File: src/rtl/spm_clear_ctrl_pkg.sv
// Shared constants for the SPM bank clear sequencer: FSM encoding and reset-state selection.
package spm_clear_ctrl_pkg;

    localparam logic [0:0] ST_IDLE  = 1'b0;
    localparam logic [0:0] ST_CLEAR = 1'b1;

    function automatic logic [0:0] reset_state(input logic clear_on_reset);
        return clear_on_reset ? ST_CLEAR : ST_IDLE;
    endfunction

endpackage

File: src/rtl/spm_clear_ctrl_counter.sv
// Clear-sweep address counter: held at zero while cleared, steps when enabled,
// and wraps to zero after the terminal value instead of at 2^width.
module spm_clear_ctrl_counter #(
    parameter int unsigned Width    = 10,
    parameter int unsigned MaxValue = 1023
) (
    input  logic             clk,
    input  logic             rst_n,
    input  logic             clear,
    input  logic             en,
    output logic [Width-1:0] count,
    output logic             last
);

    localparam logic [Width-1:0] LastValue = Width'(MaxValue);

    logic [Width-1:0] count_r;
    logic             last_s;

    assign last_s = (count_r == LastValue);

    // Address register: zero on clear or after the last word, otherwise increment
    always_ff @(posedge clk or negedge rst_n) begin
        if (!rst_n) begin
            count_r <= {Width{1'b0}};
        end else if (clear) begin
            count_r <= {Width{1'b0}};
        end else if (en) begin
            if (last_s) begin
                count_r <= {Width{1'b0}};
            end else begin
                count_r <= count_r + Width'(1'b1);
            end
        end
    end

    assign count = count_r;
    assign last  = last_s;

endmodule

File: src/rtl/spm_clear_ctrl.sv
// Arbiter/sequencer in front of one latency-1 SRAM bank: passes external requests
// through in IDLE and takes the bank over to zero-fill every word in CLEAR.
module spm_clear_ctrl
    import spm_clear_ctrl_pkg::*;
#(
    parameter int unsigned NumWords     = 1024,
    parameter int unsigned DataWidth    = 64,
    parameter logic        ClearOnReset = 1'b0,
    parameter int unsigned AddrWidth    = $clog2(NumWords)
) (
    input  logic                   clk_i,
    input  logic                   rst_ni,
    input  logic                   clear_req_i,
    output logic                   clear_busy_o,
    output logic                   clear_done_o,
    input  logic                   mem_req_i,
    output logic                   mem_gnt_o,
    input  logic [AddrWidth-1:0]   mem_addr_i,
    input  logic                   mem_we_i,
    input  logic [DataWidth-1:0]   mem_wdata_i,
    input  logic [DataWidth/8-1:0] mem_strb_i,
    output logic                   mem_rvalid_o,
    output logic [DataWidth-1:0]   mem_rdata_o,
    output logic                   sram_req_o,
    output logic                   sram_we_o,
    output logic [AddrWidth-1:0]   sram_addr_o,
    output logic [DataWidth-1:0]   sram_wdata_o,
    output logic [DataWidth/8-1:0] sram_be_o,
    input  logic [DataWidth-1:0]   sram_rdata_i
);

    localparam int unsigned StrbWidth = DataWidth / 8;

    logic [0:0]           state_r;
    logic [0:0]           state_next_s;
    logic                 in_clear_s;
    logic                 clr_last_s;
    logic [AddrWidth-1:0] clr_addr_q;
    logic                 rvalid_r;
    logic                 done_r;

    assign in_clear_s = (state_r == ST_CLEAR);

    // Holding the counter cleared throughout IDLE guarantees every sweep starts at word 0
    spm_clear_ctrl_counter #(
        .Width    (AddrWidth),
        .MaxValue (NumWords - 1)
    ) u_clr_cnt (
        .clk   (clk_i),
        .rst_n (rst_ni),
        .clear (~in_clear_s),
        .en    (in_clear_s),
        .count (clr_addr_q),
        .last  (clr_last_s)
    );

    // Next-state logic: clear requests are only honoured from IDLE
    always_comb begin
        state_next_s = state_r;
        case (state_r)
            ST_IDLE: begin
                if (clear_req_i) begin
                    state_next_s = ST_CLEAR;
                end else begin
                    state_next_s = ST_IDLE;
                end
            end
            ST_CLEAR: begin
                if (clr_last_s) begin
                    state_next_s = ST_IDLE;
                end else begin
                    state_next_s = ST_CLEAR;
                end
            end
            default: state_next_s = ST_IDLE;
        endcase
    end

    // SRAM port mux: clear writes own the bank in CLEAR, external port otherwise
    always_comb begin
        sram_req_o   = mem_req_i;
        sram_we_o    = mem_we_i;
        sram_addr_o  = mem_addr_i;
        sram_wdata_o = mem_wdata_i;
        sram_be_o    = mem_strb_i;
        if (in_clear_s) begin
            sram_req_o   = 1'b1;
            sram_we_o    = 1'b1;
            sram_addr_o  = clr_addr_q;
            sram_wdata_o = {DataWidth{1'b0}};
            sram_be_o    = {StrbWidth{1'b1}};
        end else begin
            sram_req_o   = mem_req_i;
            sram_we_o    = mem_we_i;
            sram_addr_o  = mem_addr_i;
            sram_wdata_o = mem_wdata_i;
            sram_be_o    = mem_strb_i;
        end
    end

    // State, response-valid and done-pulse registers
    always_ff @(posedge clk_i or negedge rst_ni) begin
        if (!rst_ni) begin
            state_r  <= reset_state(ClearOnReset);
            rvalid_r <= 1'b0;
            done_r   <= 1'b0;
        end else begin
            state_r  <= state_next_s;
            rvalid_r <= mem_req_i & ~in_clear_s;
            done_r   <= in_clear_s & clr_last_s;
        end
    end

    assign mem_gnt_o    = ~in_clear_s;
    assign clear_busy_o = in_clear_s;
    assign clear_done_o = done_r;
    assign mem_rvalid_o = rvalid_r;
    assign mem_rdata_o  = sram_rdata_i;

endmodule
File: config.mk
export PLATFORM = asap7
export DESIGN_NAME = spm_clear_ctrl
export DESIGN_NICKNAME = d
export VERILOG_FILES = /design/src/rtl/spm_clear_ctrl_pkg.sv /design/src/rtl/spm_clear_ctrl_counter.sv /design/src/rtl/spm_clear_ctrl.sv
export SDC_FILE = /design/constraint.sdc
export NUM_CORES = 1
export LEC_CHECK = 0
export BUFFER_PORTS_ARGS = -buffer_cell BUFx2_ASAP7_75t_R
export CORE_ASPECT_RATIO = 0.9
export CORE_MARGIN = 1
export CORE_UTILIZATION = 30
export CORNER = BC
export DETAILED_ROUTE_END_ITERATION = 12
export PLACE_DENSITY_LB_ADDON = 0.3
export REMOVE_ABC_BUFFERS = 1
export SKIP_CTS_REPAIR_TIMING = 1
export SLEW_MARGIN = 20
export SYNTH_ARGS = -nofsm -noshare
export SYNTH_HDL_FRONTEND = slang
export SYNTH_SLANG_ARGS = --single-unit
File: constraint.sdc
# times in ps, capacitances in fF
create_clock -name clk_i -period 170 [get_ports clk_i]
set_input_delay 8.5 -clock clk_i [delete_from_list [all_inputs] [get_ports clk_i]]
set_output_delay 8.5 -clock clk_i [all_outputs]
set_load 2 [all_outputs]
==> results of run 1 <==
[cell families (layout without fill, tap and decap cells)]
logic type / count (synthesis) / in the layout / share of synthesized area
simple gates: 99 / 99 / 0.399
buf+inv: 82 / 211 / 0.264
compound gates: 19 / 19 / 0.0923
flops: 13 / 13 / 0.221
xor+xnor: 3 / 3 / 0.0216
other cells: 1 / 13 / 0.00196
[state kept, by name, summed over array words and instances, names as in the netlist]
register,flops
clear_done_o,1
u_clr_cnt.count,10
mem_rvalid_o,1
clear_busy_o,1
[worst max-delay path, stage by stage (launching register included)]
cell	delay [ps]
DFFASRHQNx1	54
BUFx3	26
BUFx24	22
AND2x2	15
BUFx2	15
[where the power goes]
part	internal, mW	leakage (nW)	switching, mW	total, mW
clock network	0.0313	0.174	0.0391	0.0704
logic	0.201	25.7	0.126	0.326
registers	0.139	1.46	0.0233	0.163
total	0.371	27.3	0.188	0.559
[layout by cell type (no fill, tap or decap), drive strengths merged]
cell type	instances
OA21	11
INV	6
OR5	2
OA211	2
XOR2	3
TIEHI	13
DFFASRHQN	13
OR2	12
NAND2	9
OR3	2
OR4	1
AOI21	1
AND2	69
OAI21	5
AND3	2
BUF	205
NOR3	2
[cells in the mapped netlist]
| master | instances | area (sq um) |
|---|---|---|
| AND2x2 | 69 | 6.04 |
| OR3x2 | 1 | 0.102 |
| INVx1 | 6 | 0.262 |
| OR2x2 | 12 | 1.05 |
| NAND2x1 | 9 | 0.787 |
| BUFx6f | 1 | 0.146 |
| XOR2x2 | 3 | 0.481 |
| TIEHIx1 | 1 | 0.0437 |
| AOI21x1 | 1 | 0.117 |
| NOR3x1 | 2 | 0.321 |
| OR3x1 | 1 | 0.0875 |
| BUFx2 | 75 | 5.47 |
| DFFASRHQNx1 | 13 | 4.93 |
| AND3x1 | 2 | 0.175 |
| OA211x2 | 2 | 0.233 |
| OA21x2 | 11 | 1.12 |
| OR4x1 | 1 | 0.102 |
| OAI21x1 | 5 | 0.583 |
| OR5x1 | 2 | 0.233 |
[stage by stage]
step           worst slack, ps  hold WS, ps  instances  cell area, sq um
5_1_grt                  -7.48         1.63        416              36.0
2_1_floorplan             -203        -8.40        153              17.2
3_5_place_dp              6.66         12.9        396              32.9
4_1_cts                  -13.5        -20.7        400              33.2
3_3_place_gp              8.51         13.0        396              32.9
6_report                 -5.14         1.17        416              36.0
[how the worst max path moves through the flow]
stage                     cells after the start                         start                           end
after floorplan                               2        clear_busy_o$_DFF_PN0_  u_clr_cnt.count[6]$_DFF_PN0_
after CTS                                     5        clear_busy_o$_DFF_PN0_                sram_addr_o[0]
after detailed placement                      4  u_clr_cnt.count[4]$_DFF_PN0_  u_clr_cnt.count[6]$_DFF_PN0_
final                                         4        clear_busy_o$_DFF_PN0_              sram_wdata_o[33]
after global routing                          4        clear_busy_o$_DFF_PN0_              sram_wdata_o[33]
after global placement                        4  u_clr_cnt.count[3]$_DFF_PN0_  u_clr_cnt.count[6]$_DFF_PN0_
[cell type report]
cell class | count | area (sq um)
multi-input combinational | 121 | 11.7
tie | 13 | 0.569
sequential | 13 | 4.93
inverter | 6 | 0.277
timing repair buffer | 201 | 16.5
fill | 419 | 34.6
tap | 58 | 1.69
clock buffer | 4 | 0.292
[routing by layer]
metal | part of all wire | vias up | global-route usage | wire length [um]
M4 | 0.24 | 211 | 0.207 | 395
M6 | 0.031 | 12 | 0.0508 | 51
M2 | 0.15 | 1092 | 0.131 | 253
M5 | 0.30 | 38 | 0.309 | 497
M1 | - | 871 | - | -
M7 | 0.013 | - | 0.0128 | 21
M3 | 0.27 | 256 | 0.205 | 448
==> out/qor.yml, run 1 <==
run_status:
  status: "finished with violations"
  violations: "setup timing"
finish:
  insertedDiodeCount: 0
  drive_gt1_frac: 0.855
  postLayoutCoreUtil: 0.510
  syn_to_final_growth_pct: 61.6
  final_net_count: 510
critical_path:
  r2r-start: "clear_busy_o$_DFF_PN0_"
  arrival_ps: 167
  r2r_setup_slack_ps: 2
  required_ps: 162
  r2r_cells: 5
  crit_fanout: 9
  cp-end-kind: "output pin"
  crit_type: "register to output pin"
  reg2reg_to: "clear_done_o$_DFF_PN0_"
  cp-start-kind: "register"
sta:
  timing.final.crit_period_ps: 175
  finalHoldViolCount: 0
  fin_worst_skew_ps: 2.50
  postLayoutSetupSlackWorst_ps: -5.14
  finalSetupTns_ps: -144
  post-route-period-util: 1.03
  tightest_slew_ps: 44.6
  rsz0062_at_grt: "yes"
  drv_slew: 0
  finalSetupViolCount: 63
  fmax_mhz: 5710
  slew_headroom: 0.861
routing:
  drc: 0
  detail_route.wl_per_cell_um: 4.01
  ant_nets: 0
  finalWirelength_mm: 1.67
  viasPerCell: 5.96
  vias: 2480
  drt_iter0_markers: 59
  dr.pass1.iters: 2
die:
  start_util: 0.316
  fp.dieW_um: 11.1
  coreArea_sq_um: 70.6
  die_height_um: 10.2
  fp-row-count: 29
  dieArea_sq_um: 113
  ios: 303
yosys:
  synth.distinct_cells: 19
  syn_avg_cell_area_sq_um: 0.103
  yosys_warnings: 1
  synth_area_sq_um: 22.3
  synth_seq_area_share: 0.221
  synthCells: 217
  synth-seq-cells: 13
placed_design:
  io_buffers: 174
  hpwlAfterDp_mm: 1.52
  gp_congestion: 0.650
grt:
  grt_pass1_wl_mm: 2.00
  grt_max_degree: 69
  grtUsageTotal: 0.168
  grt-ovfl-total: 0
  first_global_vias: 2424
clocking:
  cts_made_buffers: 3
  cts_tree: "done"
  cts.clk_slew.worst_paths_ps: 19
  root_buffer: "BUFx2"
  cts_buffer_depth: 2
  clock_latency_ps: 31
  clock_sinks: 13
  htreeDepth: 1
power:
  p_leak_nw: 27.3
  power_mw: 0.559
  powerDensity_nw_per_um2: 15500
  ir_drop_mv: 3.99
job:
  drv_cap: 0
worst_hold_path:
  hp-class: "input pin to async pin"
Note: power is estimated with default switching activity, not from simulation.
==> inputs of run 2 (changes only) <==
--- a/config.mk
+++ b/config.mk
@@ -11,7 +11,7 @@
 export CORE_UTILIZATION = 30
 export CORNER = BC
 export DETAILED_ROUTE_END_ITERATION = 12
-export PLACE_DENSITY_LB_ADDON = 0.3
+export PLACE_DENSITY = 0.86
 export REMOVE_ABC_BUFFERS = 1
 export SKIP_CTS_REPAIR_TIMING = 1
 export SLEW_MARGIN = 20
==> out/qor.yml, run 2 (synthesis gave the netlist of run 1 again) <==
finish:
  postLayoutCellArea_sq_um: 34.7  # was 36.0 sq um
  drive_gt1_frac: 0.869  # was 0.855
  final_cell_mix: "BUFx2, AND2x2, BUFx3, DFFASRHQNx1, TIEHIx1"  # unchanged
  largest_reg_flops: 10  # unchanged
  insertedDiodeCount: 0  # unchanged
  fill_cells: 392  # was 419
  syn_to_final_growth_pct: 55.7  # was 61.6%
  postLayoutCoreUtil: 0.491  # was 0.510
  final_net_count: 502  # was 510
  final_common_cell: "BUFx2"  # unchanged
placed_design:
  hpwlAfterDp_mm: 1.37  # was 1.52 mm
  pre_cts_ws_ps: 8.41  # was 6.66 ps
  gp_congestion: 0.638  # was 0.650
  place_area_sq_um: 32.6  # was 32.9 sq um
  io_buffers: 174  # unchanged
die:
  start_util: 0.316  # unchanged
  ios: 303  # unchanged
  coreArea_sq_um: 70.6  # unchanged
  dieArea_sq_um: 113  # unchanged
  fp.dieW_um: 11.1  # unchanged
  die_height_um: 10.2  # unchanged
  fp-row-count: 29  # unchanged
critical_path:
  r2r_cells: 4  # was 5
  cp-start-kind: "register"  # unchanged
  crit_buf_inv: 2  # was 3
  required_ps: 162  # about the same
  cp-end-kind: "output pin"  # unchanged
  cp_cell_sequence: "BUFx10 -> AND2x2 -> BUFx2"  # was BUFx3 -> BUFx24 -> AND2x2 -> BUFx2
  cp.depth: 3  # was 4
  crit_type: "register to output pin"  # unchanged
  r2r-start: "u_clr_cnt.count[4]$_DFF_PN0_"  # was clear_busy_o$_DFF_PN0_
  cp_top_family: "flip-flops"  # was buffers and inverters
  worst_path_max_delay_cell: "DFFASRHQNx1"  # unchanged
  reg2reg_to: "u_clr_cnt.count[7]$_DFF_PN0_"  # was clear_done_o$_DFF_PN0_
  arrival_ps: 174  # was 167 ps
  crit_fanout: 65  # was 9
  cpPeakStageDelay_ps: 52  # was 54 ps
  r2r_setup_slack_ps: 4  # was 2 ps
sta:
  fin_worst_skew_ps: 1.83  # was 2.50 ps
  fmax_mhz: 5470  # was 5710 MHz
  finalHoldViolCount: 0  # unchanged
  postLayoutSetupSlackWorst_ps: -12.7  # was -5.14 ps
  drv_slew: 0  # unchanged
  finalSetupViolCount: 45  # was 63
  tightest_slew_ps: 69.3  # was 44.6 ps
  slew_headroom: 0.784  # was 0.861
  rsz0062_at_grt: "yes"  # unchanged
  post-route-period-util: 1.07  # was 1.03
  timing.final.crit_period_ps: 183  # was 175 ps
  finalSetupTns_ps: -378  # was -144 ps
routing:
  vias: 2371  # was 2480
  wl_m4_um: 426  # was 395 um
  drc: 0  # unchanged
  detail_route.wl_per_cell_um: 3.63  # was 4.01 um
  viasPerCell: 5.81  # was 5.96
  wl_m2_um: 233  # was 253 um
  dr.pass1.iters: 4  # was 2
  drt_iter0_markers: 22  # was 59
  finalWirelength_mm: 1.48  # was 1.67 mm
  ant_nets: 0  # unchanged
  m3_length_um: 325  # was 448 um
power:
  ir_drop_mv: 5.73  # was 3.99 mV
  p_leak_nw: 25.3  # was 27.3 nW
  powerDensity_nw_per_um2: 17000  # was 15500 nW/um^2
  power_mw: 0.589  # was 0.559 mW
job:
  drv_cap: 0  # unchanged
grt:
  grt_pass1_wl_mm: 1.88  # was 2.00 mm
  grt_max_degree: 66  # was 69
  grtUsageTotal: 0.154  # was 0.168
  grt-ovfl-total: 0  # unchanged
  first_global_vias: 2376  # was 2424
clocking:
  clock_sinks: 13  # unchanged
  cts_tree: "done"  # unchanged
  root_buffer: "BUFx2"  # unchanged
  cts_buffer_depth: 2  # unchanged
  cts.clk_slew.worst_paths_ps: 17  # was 19 ps
  cts_made_buffers: 3  # unchanged
  clock_latency_ps: 31  # about the same
  htreeDepth: 1  # unchanged
run_status:
  violations: "setup timing"  # unchanged
  status: "finished with violations"  # unchanged
worst_hold_path:
  hp-class: "input pin to async pin"  # unchanged
==> run 2: area by class of cell <==
| type | count | area (sq um) | area share |
|---|---|---|---|
| well taps | 58 | 1.69 | 0.0488 |
| multi-input cells | 121 | 12.2 | 0.351 |
| flip-flops and latches | 13 | 4.93 | 0.142 |
| inverters | 6 | 0.277 | 0.00799 |
| tie cells | 13 | 0.569 | 0.0164 |
| repair buffers | 193 | 14.7 | 0.425 |
| clock buffers | 4 | 0.292 | 0.00841 |
==> run 2: routing by layer <==
| metal | vias up | part of all wire | track usage |
|---|---|---|---|
| M6 | 6 | 0.038 | 0.0542 |
| M1 | 855 | - | - |
| M3 | 267 | 0.22 | 0.153 |
| M4 | 187 | 0.29 | 0.224 |
| M2 | 1034 | 0.16 | 0.142 |
| M7 | - | 0.010 | 0.0144 |
| M5 | 22 | 0.29 | 0.259 |
==> run 2: how the worst max path moves through the flow <==
stage / startpoint / endpoint / slack [ps]
after floorplan: clear_busy_o$_DFF_PN0_ / u_clr_cnt.count[6]$_DFF_PN0_ / -203
final: clear_busy_o$_DFF_PN0_ / sram_wdata_o[30] / -13
after detailed placement: u_clr_cnt.count[4]$_DFF_PN0_ / u_clr_cnt.count[6]$_DFF_PN0_ / 8
after CTS: clear_busy_o$_DFF_PN0_ / sram_addr_o[0] / -11
after global routing: clear_busy_o$_DFF_PN0_ / sram_wdata_o[30] / -17
after global placement: u_clr_cnt.count[3]$_DFF_PN0_ / u_clr_cnt.count[7]$_DFF_PN0_ / 11
==> run 2: worst reg2reg max path, stage delays in order, from the launching register on <==
cell and delay, ps:
DFFASRHQNx1 44, OR5x1 55, BUFx3 25, OAI21x1 8, OA211x2 20
==> run 2: where the power goes <==
part | total [mW] | switching [mW] | internal [mW]
Combinational | 0.360 | 0.141 | 0.219
Sequential | 0.160 | 0.0201 | 0.140
Clock | 0.0687 | 0.0374 | 0.0313
==> run 2: through the flow <==
stage / hold slack, ps / std cells
after floorplan: -8.40 / 153
after global placement: 13.2 / 396
after detailed placement: 13.1 / 396
after CTS: -20.6 / 400
after global routing: 2.15 / 408
final: 2.64 / 408
==> inputs of run 3 (changes only) <==
--- a/config.mk
+++ b/config.mk
@@ -10,6 +10,7 @@
 export CORE_MARGIN = 1
 export CORE_UTILIZATION = 30
 export CORNER = BC
+export CTS_CLUSTER_DIAMETER = 30
 export DETAILED_ROUTE_END_ITERATION = 12
 export PLACE_DENSITY = 0.86
 export REMOVE_ABC_BUFFERS = 1
==> constraint.sdc (replaced) <==
# times in ps, capacitances in fF
create_clock -name clk_i -period 200 [get_ports clk_i]
set_input_delay 10 -clock clk_i [delete_from_list [all_inputs] [get_ports clk_i]]
set_output_delay 10 -clock clk_i [all_outputs]
set_load 2 [all_outputs]
==> out/qor.yml, run 3 (synthesis gave the netlist of run 1 again) <==
clocking:
  cts_tree: "done"  # unchanged
  cts.clk_slew.worst_paths_ps: 17  # about the same
  cts_made_buffers: 3  # unchanged
  clock_latency_ps: 31  # about the same
  cts_buffer_depth: 2  # unchanged
  htreeDepth: 1  # unchanged
  root_buffer: "BUFx2"  # unchanged
  clock_sinks: 13  # unchanged
run_status:
  status: "completed"  # was finished with violations
routing:
  drc: 0  # unchanged
  ant_nets: 0  # unchanged
  viasPerCell: 5.70  # was 5.81
  drt_iter0_markers: 34  # was 22
  finalWirelength_mm: 1.47  # was 1.48 mm
  detail_route.wl_per_cell_um: 3.69  # was 3.63 um
  vias: 2273  # was 2371
  dr.pass1.iters: 4  # unchanged
job:
  drv_cap: 0  # unchanged
power:
  p_leak_nw: 22.7  # was 25.3 nW
  netSwitchingFraction: 0.343  # was 0.337
  clkPwrFrac: 0.130  # was 0.117
  power_mw: 0.449  # was 0.589 mW
  power_frac_comb: 0.537  # was 0.612
  intPower_mw: 0.295  # was 0.390 mW
  switchingPower_mw: 0.154  # was 0.199 mW
  ir_drop_mv: 3.82  # was 5.73 mV
  powerDensity_nw_per_um2: 13700  # was 17000 nW/um^2
  seqPwrFrac: 0.333  # was 0.271
placed_design:
  dp_cells: 391  # was 396
  place_area_sq_um: 32.2  # was 32.6 sq um
  gp_congestion: 0.645  # was 0.638
  io_buffers: 174  # unchanged
  pre_cts_ws_ps: 28.7  # was 8.41 ps
  hpwlAfterDp_mm: 1.38  # was 1.37 mm
critical_path:
  cp-start-kind: "register"  # unchanged
  r2r_setup_slack_ps: 26  # was 4 ps
  arrival_ps: 173  # was 174 ps
  reg2reg_to: "u_clr_cnt.count[9]$_DFF_PN0_"  # was u_clr_cnt.count[7]$_DFF_PN0_
  worst_path_max_delay_cell: "DFFASRHQNx1"  # unchanged
  crit_buf_inv: 3  # was 2
  crit_path_start: "clear_busy_o$_DFF_PN0_"  # unchanged
  r2r_cells: 3  # was 4
  cpPeakStageDelay_ps: 50  # was 52 ps
  required_ps: 190  # was 162 ps
  cp_top_family: "buffers and inverters"  # was flip-flops
  cp-end-kind: "output pin"  # unchanged
  crit_fanout: 38  # was 65
  crit_type: "register to output pin"  # unchanged
  cp_cell_sequence: "INVx1 -> BUFx6f -> AND2x2 -> AOI21x1 -> BUFx2"  # was BUFx10 -> AND2x2 -> BUFx2
  r2r-start: "u_clr_cnt.count[4]$_DFF_PN0_"  # unchanged
die:
  fp.dieW_um: 11.1  # unchanged
  fp-row-count: 29  # unchanged
  ios: 303  # unchanged
  die_height_um: 10.2  # unchanged
  coreArea_sq_um: 70.6  # unchanged
  start_util: 0.316  # unchanged
  dieArea_sq_um: 113  # unchanged
finish:
  syn_to_final_growth_pct: 47.2  # was 55.7%
  postLayoutCoreUtil: 0.464  # was 0.491
  postLayoutCellArea_sq_um: 32.8  # was 34.7 sq um
  final-instance-count-excl-fill: 399  # was 408
  final_net_count: 493  # was 502
  drive_gt1_frac: 0.839  # was 0.869
  fill_cells: 409  # was 392
  largest_reg_flops: 10  # unchanged
  final_cell_mix: "BUFx2, AND2x2, DFFASRHQNx1, TIEHIx1, OR2x2"  # was BUFx2, AND2x2, BUFx3, DFFASRHQNx1, TIEHIx1
  final_common_cell: "BUFx2"  # unchanged
  insertedDiodeCount: 0  # unchanged
sta:
  post-route-period-util: 0.917
  tightest_slew_ps: 73.4  # was 69.3 ps
  postLayoutSetupSlackWorst_ps: 16.6  # was -12.7 ps
  timing.final.crit_period_ps: 183
  rsz0062_at_grt: "no"  # was yes
  drv_slew: 0  # unchanged
  finalSetupViolCount: 0  # was 45
  finalHoldViolCount: 0  # unchanged
  fmax_mhz: 5450
  worst_hold_slack_ps: 2.03  # was 2.64 ps
  slew_headroom: 0.771  # was 0.784
  finalSetupTns_ps: 0  # was -378 ps
  fin_worst_skew_ps: 1.66  # was 1.83 ps
grt:
  grt_max_degree: 42  # was 66
  grt_pass1_wl_mm: 1.85  # was 1.88 mm
  grtUsageTotal: 0.153  # was 0.154
  first_global_vias: 2321  # was 2376
  grt-ovfl-total: 0  # unchanged
worst_hold_path:
  hold_end: "mem_rvalid_o$_DFF_PN0_"
  hold_depth: 3
  hp-start: "mem_req_i"
  hp-class: "input pin to register"  # was input pin to async pin
run 3: cell count changes in the layout (fill, tap and decap cells not counted), moves of 5 or more:
cell     before  now
AND2x4        5    0
NAND2x1       1    9
AND2x2       64   69
BUFx3        19    4
NAND2x2       8    0
BUFx2       175  182
run 3: how the worst max path moves through the flow:
stage	depth (start not counted)	end	slack (ps)
3_5_place_dp	3	u_clr_cnt.count[9]$_DFF_PN0_	29
2_1_floorplan	2	u_clr_cnt.count[6]$_DFF_PN0_	-173
3_3_place_gp	3	u_clr_cnt.count[9]$_DFF_PN0_	32
5_1_grt	5	sram_addr_o[0]	11
4_1_cts	5	sram_addr_o[0]	19
6_report	5	sram_addr_o[0]	17
run 3: cell type report:
cell class                 instances  area (sq um)  share of cell area
timing repair buffer             184          13.6               0.415
multi-input combinational        121          11.4               0.349
sequential                        13          4.93               0.150
tap                               58          1.69              0.0516
tie                               13         0.569              0.0173
clock buffer                       4         0.292             0.00889
inverter                           6         0.262             0.00800
run 3: layer usage:
layer | share of wire | wire length [um] | track usage
M7 | 0.018 | 26 | 0.0251
M6 | 0.030 | 44 | 0.0439
M5 | 0.31 | 457 | 0.286
M4 | 0.30 | 437 | 0.235
M3 | 0.19 | 278 | 0.129
M2 | 0.15 | 227 | 0.135
run 3: worst reg2reg max path, delay by kind of cell, from the launching register on:
kind	cells	stage delay, ps
and+or+nand+nor	2	102
DFF	1	51
AOI/OAI and AO/OA	1	7
run 3: power groups by stage:
stage	Combinational [mW]	Clock (mW)	Sequential, mW
after floorplan	0.138	0	0.158
after global placement	0.236	0	0.150
after detailed placement	0.239	0	0.152
after CTS	0.240	0.0585	0.150
after global routing	0.251	0.0613	0.152
final	0.241	0.0583	0.150
